--- src/rtl/multicycle_ctrl.sv ---
// multicycle_ctrl
//   Control unit for a multicycle RISC-V style datapath. A small FSM walks
//   each instruction through FETCH -> DECODE -> EXEC -> (MEM) -> (WB), latching
//   the instruction class in DECODE so later states ignore the live opcode.
//
// Ports
//   clk, rst               : clock (rising edge) and async active-high reset
//   opcode[6:0]            : instruction[6:0] from the instruction register
//   imem_ready, dmem_ready : fetch / data access complete this cycle
//   stall                  : freeze the FSM and suppress all write strobes
//   imem_req, dmem_req     : memory request strobes
//   IRWrite .. ALUSrc      : datapath enables and selects
//   ALUOp[1:0]             : 00 add, 10 R-type funct, 11 I-type funct
//   pc_sel_jump            : next PC is the JALR target instead of PC+4
//   state[2:0]             : current FSM state encoding
//   instr_done             : one-cycle pulse when an instruction retires
//   halted                 : FSM is parked in HALT after an illegal opcode
//   instret[INSTRET_W-1:0] : retired-instruction counter, wraps

module multicycle_ctrl #(
  parameter int INSTRET_W = 32
) (
  input  logic                 clk,
  input  logic                 rst,
  input  logic [6:0]           opcode,
  input  logic                 imem_ready,
  input  logic                 dmem_ready,
  input  logic                 stall,
  output logic                 imem_req,
  output logic                 dmem_req,
  output logic                 IRWrite,
  output logic                 PCWrite,
  output logic                 RegWrite,
  output logic                 MemRead,
  output logic                 MemWrite,
  output logic                 MemtoReg,
  output logic                 ALUSrc,
  output logic [1:0]           ALUOp,
  output logic                 pc_sel_jump,
  output logic [2:0]           state,
  output logic                 instr_done,
  output logic                 halted,
  output logic [INSTRET_W-1:0] instret
);

  typedef enum logic [2:0] {
    S_FETCH  = 3'd0,
    S_DECODE = 3'd1,
    S_EXEC   = 3'd2,
    S_MEM    = 3'd3,
    S_WB     = 3'd4,
    S_HALT   = 3'd7
  } state_e;

  typedef enum logic [2:0] {
    C_R       = 3'd0,
    C_IALU    = 3'd1,
    C_LOAD    = 3'd2,
    C_STORE   = 3'd3,
    C_JALR    = 3'd4,
    C_ILLEGAL = 3'd5
  } class_e;

  state_e                 state_q, state_d;
  class_e                 cls_q, cls_d;
  class_e                 opcode_cls;
  logic [INSTRET_W-1:0]   instret_q, instret_d;

  // Classify the live opcode; only consulted while in DECODE.
  always_comb begin
    opcode_cls = C_ILLEGAL;
    case (opcode)
      7'b0110011: opcode_cls = C_R;
      7'b0010011: opcode_cls = C_IALU;
      7'b0000011: opcode_cls = C_LOAD;
      7'b0100011: opcode_cls = C_STORE;
      7'b1100111: opcode_cls = C_JALR;
      default:    opcode_cls = C_ILLEGAL;
    endcase
  end

  // State register, latched class and retire counter.
  always_ff @(posedge clk or posedge rst) begin
    if (rst) begin
      state_q   <= S_FETCH;
      cls_q     <= C_ILLEGAL;
      instret_q <= '0;
    end else begin
      state_q   <= state_d;
      cls_q     <= cls_d;
      instret_q <= instret_d;
    end
  end

  // Next-state logic. stall holds every legal state; stray encodings
  // always fall into HALT regardless of stall.
  always_comb begin
    state_d = state_q;
    cls_d   = cls_q;
    case (state_q)
      S_FETCH: begin
        if (!stall && imem_ready) state_d = S_DECODE;
      end
      S_DECODE: begin
        if (!stall) begin
          cls_d   = opcode_cls;
          state_d = (opcode_cls == C_ILLEGAL) ? S_HALT : S_EXEC;
        end
      end
      S_EXEC: begin
        if (!stall) begin
          if (cls_q == C_LOAD || cls_q == C_STORE) state_d = S_MEM;
          else if (cls_q == C_ILLEGAL)             state_d = S_HALT;
          else                                     state_d = S_WB;
        end
      end
      S_MEM: begin
        if (!stall && dmem_ready) state_d = (cls_q == C_LOAD) ? S_WB : S_FETCH;
      end
      S_WB: begin
        if (!stall) state_d = S_FETCH;
      end
      S_HALT:  state_d = S_HALT;
      default: state_d = S_HALT;
    endcase
  end

  // Output decode from the current state and latched class. Write strobes
  // are masked by stall afterwards; request and select lines are not, so the
  // datapath keeps steering the same operands while frozen. While rst is
  // high every output is held low, independent of the clock.
  always_comb begin
    imem_req    = 1'b0;
    dmem_req    = 1'b0;
    IRWrite     = 1'b0;
    PCWrite     = 1'b0;
    RegWrite    = 1'b0;
    MemRead     = 1'b0;
    MemWrite    = 1'b0;
    MemtoReg    = 1'b0;
    ALUSrc      = 1'b0;
    ALUOp       = 2'b00;
    pc_sel_jump = 1'b0;
    instr_done  = 1'b0;
    if (!rst) begin
      case (state_q)
        S_FETCH: begin
          imem_req = 1'b1;
          IRWrite  = imem_ready;
        end
        S_EXEC: begin
          case (cls_q)
            C_R:    ALUOp = 2'b10;
            C_IALU: begin ALUOp = 2'b11; ALUSrc = 1'b1; end
            C_LOAD, C_STORE, C_JALR: ALUSrc = 1'b1;
            default: ;
          endcase
        end
        S_MEM: begin
          dmem_req = 1'b1;
          ALUSrc   = 1'b1;
          MemRead  = (cls_q == C_LOAD);
          MemWrite = (cls_q == C_STORE);
          // A store retires straight out of MEM; it has no WB state.
          if (dmem_ready && cls_q == C_STORE) begin
            PCWrite    = 1'b1;
            instr_done = 1'b1;
          end
        end
        S_WB: begin
          RegWrite    = 1'b1;
          PCWrite     = 1'b1;
          instr_done  = 1'b1;
          MemtoReg    = (cls_q == C_LOAD);
          // JALR writes PC+4 to rd while the ALU still forms the target.
          pc_sel_jump = (cls_q == C_JALR);
          ALUSrc      = (cls_q == C_JALR);
        end
        default: ;
      endcase
      if (stall) begin
        IRWrite    = 1'b0;
        PCWrite    = 1'b0;
        RegWrite   = 1'b0;
        MemWrite   = 1'b0;
        instr_done = 1'b0;
      end
    end
  end

  // Retire counter follows the already stall-masked instr_done.
  always_comb begin
    instret_d = instret_q;
    if (instr_done) instret_d = instret_q + INSTRET_W'(1);
  end

  assign state   = state_q;
  assign halted  = (state_q == S_HALT);
  assign instret = instret_q;

endmodule

--- config.mk ---
export PLATFORM = ihp-sg13g2
export DESIGN_NAME = multicycle_ctrl
export DESIGN_NICKNAME = d
export VERILOG_FILES = /design/src/rtl/multicycle_ctrl.sv
export SDC_FILE = /design/constraint.sdc
export NUM_CORES = 1
export LEC_CHECK = 0
export BUFFER_PORTS_ARGS = -buffer_cell sg13g2_buf_2
export CAP_MARGIN = 20
export CORE_MARGIN = 24
export CORE_UTILIZATION = 30
export CTS_CLUSTER_SIZE = 7
export DETAILED_ROUTE_END_ITERATION = 10
export SKIP_CTS_REPAIR_TIMING = 1
export SLEW_MARGIN = 20
export SYNTH_ARGS = -nofsm -noshare
export SYNTH_HDL_FRONTEND = slang
export SYNTH_SLANG_ARGS = --single-unit
--- constraint.sdc ---
create_clock -name clk -period 1.55 [get_ports clk]
set_input_delay 0.31 -clock clk [delete_from_list [all_inputs] [get_ports clk]]
set_output_delay 0.31 -clock clk [all_outputs]
set_load 0.01 [all_outputs]
==> results of run 1 <==
worst max-delay path, stage by stage (launching register included):
cell and delay, ps:
dfrbpq_1 230, buf_2 160, nor2b_2 150, a21oi_1 50, nor3_1 90, a21oi_1 60, nor2_1 70, buf_2 90
layout make-up:
| cell class | instances | area (um2) | area share |
|---|---|---|---|
| inverters | 14 | 76.20 | 0.01655 |
| clock inverters | 2 | 10.89 | 0.002365 |
| clock buffers | 9 | 130.6 | 0.02838 |
| repair buffers | 83 | 725.8 | 0.1577 |
| flip-flops and latches | 38 | 1869 | 0.4060 |
| multi-input cells | 155 | 1791 | 0.3890 |
cells in the mapped netlist (all sizes together):
master	count
dfrbpq	38
nor3	21
xor2	18
nand2	15
xnor2	15
inv	14
nor2	13
buf	12
nor4	9
nand3	8
a21oi	7
a21o	6
and4	5
nand2b	5
nand4	5
o21ai	5
or2	5
and3	4
nor2b	4
and2	3
nand3b	3
a221oi	2
a22oi	2
cells by family (layout without fill, tap and decap cells):
kind of cell / count (synthesis) / count (layout)
buffers and inverters: 26 / 108
DFF: 38 / 38
xor gates and xnor gates: 33 / 33
AOI/OAI and AO/OA: 22 / 22
and+or+nand+nor: 100 / 100
routing by layer:
layer	vias to the layer above	global-route usage	routed length, um
Metal3	8	0.06608	3447
Metal4	0	0	31
Metal1	939	-	-
Metal2	754	0.1052	4393
Metal5	-	0	0
where the power goes:
part	switching [mW]	internal (mW)
clock	0.219	0.216
sequential	0.0462	1.37
combinational	0.125	0.109
per-stage QoR:
| stage | std cells | setup slack, ps | util |
|---|---|---|---|
| floorplan | 219 | 262.9 | - |
| global placement | 285 | 110.2 | 0.3545 |
| detailed placement | 285 | 79.30 | 0.3545 |
| CTS | 296 | -45.58 | 0.3659 |
| global route | 301 | 3.821 | 0.3707 |
| finish | 301 | 118.0 | 0.3707 |
flip-flops by register name (all words and copies together) (netlist names):
register,count
instret,32
cls_q,3
state,3
worst max path at each step:
stage                              to  slack, ps  startpoint  cells past startpoint
after floorplan           instret[11]        260         rst                      6
after global placement    instret[20]        110         rst                      7
after detailed placement  instret[20]         80         rst                      7
after CTS                     PCWrite        -50    state[2]                      5
after global routing         ALUOp[0]          4    state[0]                      4
final                          ALUSrc        120    state[1]                      7
==> results.cfg, run 1 <==
[outcome]
status = complete, no violations

[clocking]
cts_buffers = 9
h-tree-depth = 3
cts_sinks = 38
cts_tree = built
clockRootBuffer = buf_4
clkSlewWorstSetupHoldPaths_ps = 40
clk_latency_ps = 230
clk_path_buf_depth = 2

[critical_path]
end_kind = primary output
worstSetupStartpointType = flop
reg2reg_depth = 6
worstSetupPathType = flop to primary output
r2r_slack_ps = 220
r2r_end = instret[20]
crit_arrival_ps = 1120
cp_max_fo = 8
r2r_start = state[2]
required_ps = 1240

[die]
die_h_um = 161.7
ioPinCount = 61
tapCellCount = 0
design.die.area_um2 = 26150
initial_core_util = 0.3124
core_area_um2 = 12420
std_cell_rows = 29
die-width_um = 161.7

[sta]
fin_worst_skew_ps = 2.157
fin_crit_sh = 0.9239
max_freq_mhz = 698.3
drv_slew = 0
worst_pin_slew_ps = 238.0
timing.final.crit_period_ps = 1432
finalSetupViolCount = 0
hold_viol = 0
rsz0062_at_grt = no
drv_fanout = 0
max_slew_margin = 0.9051
fin_tns_setup_ps = 0
whs_ps = 287.4

[placement]
dp_hpwl_mm = 6.298
place_congestion = 0.5192
port_buffers = 60
placed_cell_area_um2 = 4402

[synth]
yosysTopAreaCellShare = 0.4799
synth_nets = 231
synth.distinct_cells = 28
synth_comb_area_leader = simple AND/OR/NAND/NOR gates
syn-mean-instance-area_um2 = 17.71
synth_warnings = 1
ys_seq_elements = 38
synthCells = 219
yosys.area.top_type = dfrbpq_1
synth-simple-area-share = 0.2727
yosys.area_share.xor_xnor = 0.1235
synthMuxAreaShare = 0
netlist_top_cells_area = dfrbpq_1, xor2_1, xnor2_1
synth_compound_area_frac = 0.06219
synth_area_um2 = 3879
synth.yosys.seq_area_share = 0.4799

[final_layout]
mostFrequentLayoutCells = buf_2, dfrbpq_1, xor2_1, buf_1, inv_1
area_growth_pct = 18.66
fin_area_um2 = 4603
diodes = 0
drive_gt1_frac = 0.3189
nets = 313
nFillCells = 810
mostFrequentLayoutCell = buf_2

[drt]
ant_nets = 0
first_pass_iters = 4
wl_per_cell_um = 26.15
drt_iter0_drc = 73
totalWireLength_mm = 7.872
routed-via-count = 1701
routed_via_density = 5.651
drcViolationCount = 0

[pwr]
power_density_nw_per_um2 = 453.8
p_leak_nw = 507.0
power.ir.vdd_worst_mv = 6.000
fin_total_pwr_mw = 2.089

[global_routing]
grt_antenna_before_repair = 0
grt_start_max_net_pins = 9
grt_pass1_vias = 1762
grt.total_usage = 0.04174
grt_pass1_wl_mm = 11.83
gr-total-overflow = 0

[worst_hold_path]
hold_end = instret[31]
hp-class = flop to flop
hp-start = instret[31]
hold_depth = 1

[job]
drv_cap = 0
Note: power is estimated with default switching activity, not from simulation.
==> inputs of run 2 (changes only) <==
--- a/config.mk
+++ b/config.mk
@@ -5,12 +5,12 @@
 export SDC_FILE = /design/constraint.sdc
 export NUM_CORES = 1
 export LEC_CHECK = 0
-export BUFFER_PORTS_ARGS = -buffer_cell sg13g2_buf_2
 export CAP_MARGIN = 20
 export CORE_MARGIN = 24
 export CORE_UTILIZATION = 30
 export CTS_CLUSTER_SIZE = 7
 export DETAILED_ROUTE_END_ITERATION = 10
+export DONT_BUFFER_PORTS = 1
 export SKIP_CTS_REPAIR_TIMING = 1
 export SLEW_MARGIN = 20
 export SYNTH_ARGS = -nofsm -noshare
==> run 2 against run 1 <==
  * First-iteration DRC count grew 22%
  * Global-route usage is 0.053 points lower
  * Total power fell by 2.6%
  * Critical path depth shrank 3
  * Final cell count fell by 18%
  * Hold slack got worse by 120 ps
  * Cell area shrank 11%
  * Worst setup slack worse by 4.8 ps
  * Clock-buffer cell count stayed put
  * Die area unchanged
==> results.cfg, run 2 (same netlist as run 1, synthesis figures left out) <==
[clocking]
cts_sinks = 38
clk_latency_ps = 230
cts_tree = built
clk_path_buf_depth = 2
clkSlewWorstSetupHoldPaths_ps = 40
clockRootBuffer = buf_4
cts_buffers = 9
h-tree-depth = 3

[die]
std_cell_rows = 29
die-width_um = 161.7
die_h_um = 161.7
tapCellCount = 0
core_area_um2 = 12420
initial_core_util = 0.3124
ioPinCount = 61
design.die.area_um2 = 26150

[sta]
fin_ws_ps = 113.2
fin_worst_skew_ps = 4.731
worst_pin_slew_ps = 279.1
finalSetupViolCount = 0
drv_slew = 0
max_freq_mhz = 696.0
drv_fanout = 0
max_slew_margin = 0.8887
timing.final.crit_period_ps = 1437
rsz0062_at_grt = no
fin_crit_sh = 0.9269
hold_viol = 0

[final_layout]
diodes = 0
area_growth_pct = 5.753
drive_gt1_frac = 0.1457
mostFrequentLayoutCells = dfrbpq_1, buf_1, xor2_1, inv_1
largest_register_ffs = 32
nFillCells = 819
nets = 259
finalNonFillerCells = 247
mostFrequentLayoutCell = dfrbpq_1
regArea_um2 = 1862
multiInputGateArea_um2 = 1798
fin_area_um2 = 4102

[global_routing]
grt.total_usage = 0.04121
grt_antenna_before_repair = 0
grt_start_max_net_pins = 9
grtUsagemetal3 = 0.06728
gr-total-overflow = 0
use_metal2 = 0.1012
grt_pass1_wl_mm = 11.61
metal4_usage = 0
grt-busiest-layer = Metal2
grt_pass1_vias = 1616

[critical_path]
end_kind = primary output
required_ps = 1240
crit_family = simple AND/OR/NAND/NOR gates
path_buf_inv = 1
crit_chain = nand2_1 -> nor4_2 -> buf_2 -> a21o_2
crit_path_max_incr_delay_ps = 260
slowest_stage = dfrbpq_1
cp_max_fo = 7
worstSetupStartpointType = flop
crit_arrival_ps = 1130
worstSetupPathType = flop to primary output

[drt]
drt_iter0_drc = 89
ant_nets = 0
drcViolationCount = 0
routed-via-count = 1534
routed-wl-metal4_um = 59
totalWireLength_mm = 7.622
metal3WireLength_mm = 3.582
routed_via_density = 6.211
wl_per_cell_um = 30.86
wl_metal2_mm = 3.980
first_pass_iters = 4

[placement]
placed_cell_area_um2 = 3934
place_congestion = 0.5240
placedCellCount = 236
port_buffers = 0
dp_slack_ps = 134.8
dp_hpwl_mm = 6.195

[job]
drv_cap = 0

[pwr]
fin_total_pwr_mw = 2.035
power.ir.vdd_worst_mv = 6.003
power_density_nw_per_um2 = 496.0
p_leak_nw = 531.4

[worst_hold_path]
hp-class = primary input to flop

[outcome]
status = complete, no violations
==> run 2: cell count changes in the layout (fill, tap and decap cells not counted), sizes merged <==
cell	previous run	this run
buf	92	38
==> run 2: layout make-up <==
class | count | share of cell area
sequential | 38 | 0.4538
timing repair buffer | 29 | 0.05484
inverter | 14 | 0.01858
multi-input combinational | 155 | 0.4383
clock inverter | 2 | 0.002654
clock buffer | 9 | 0.03184
==> run 2: path summary, 6_finish.rpt <==
kind                                   from          end  cells past startpoint  slack, ps
worst max-delay path               cls_q[1]      PCWrite                      4        110
worst min-delay path                  stall     state[1]                      1        170
worst max register to register  instret[14]  instret[31]                      5        150
worst min register to register  instret[31]  instret[31]                      1        320
max in group asynchronous               rst   instret[7]                      3        820
min in group asynchronous               rst   instret[1]                      1        390
==> run 2: per-layer routing <==
layer,vias up,part of all wire
Metal2,685,0.52
Metal3,15,0.47
Metal5,-,0
Metal4,0,0.0077
Metal1,834,-
==> run 2: report_power, final <==
group	internal (mW)	total, mW	switching (mW)
Clock	0.216	0.437	0.220
Combinational	0.0700	0.183	0.113
Sequential	1.37	1.41	0.0450
==> run 2: through the flow <==
stage          hold slack (ps)  utilization  setup TNS (ps)
5_1_grt                  142.3       0.3304               0
6_report                 166.8       0.3304               0
2_1_floorplan            285.6            -               0
3_3_place_gp             318.2       0.3168               0
4_1_cts                  161.1       0.3282          -27.13
3_5_place_dp             318.8       0.3168               0
==> run 2: worst reg2reg max path, stage delays in order (launching register included) <==
cell      delay, ps
dfrbpq_1        250
and4_1          260
nand4_1         210
nor4_2          260
nand4_1         190
xnor2_1         120
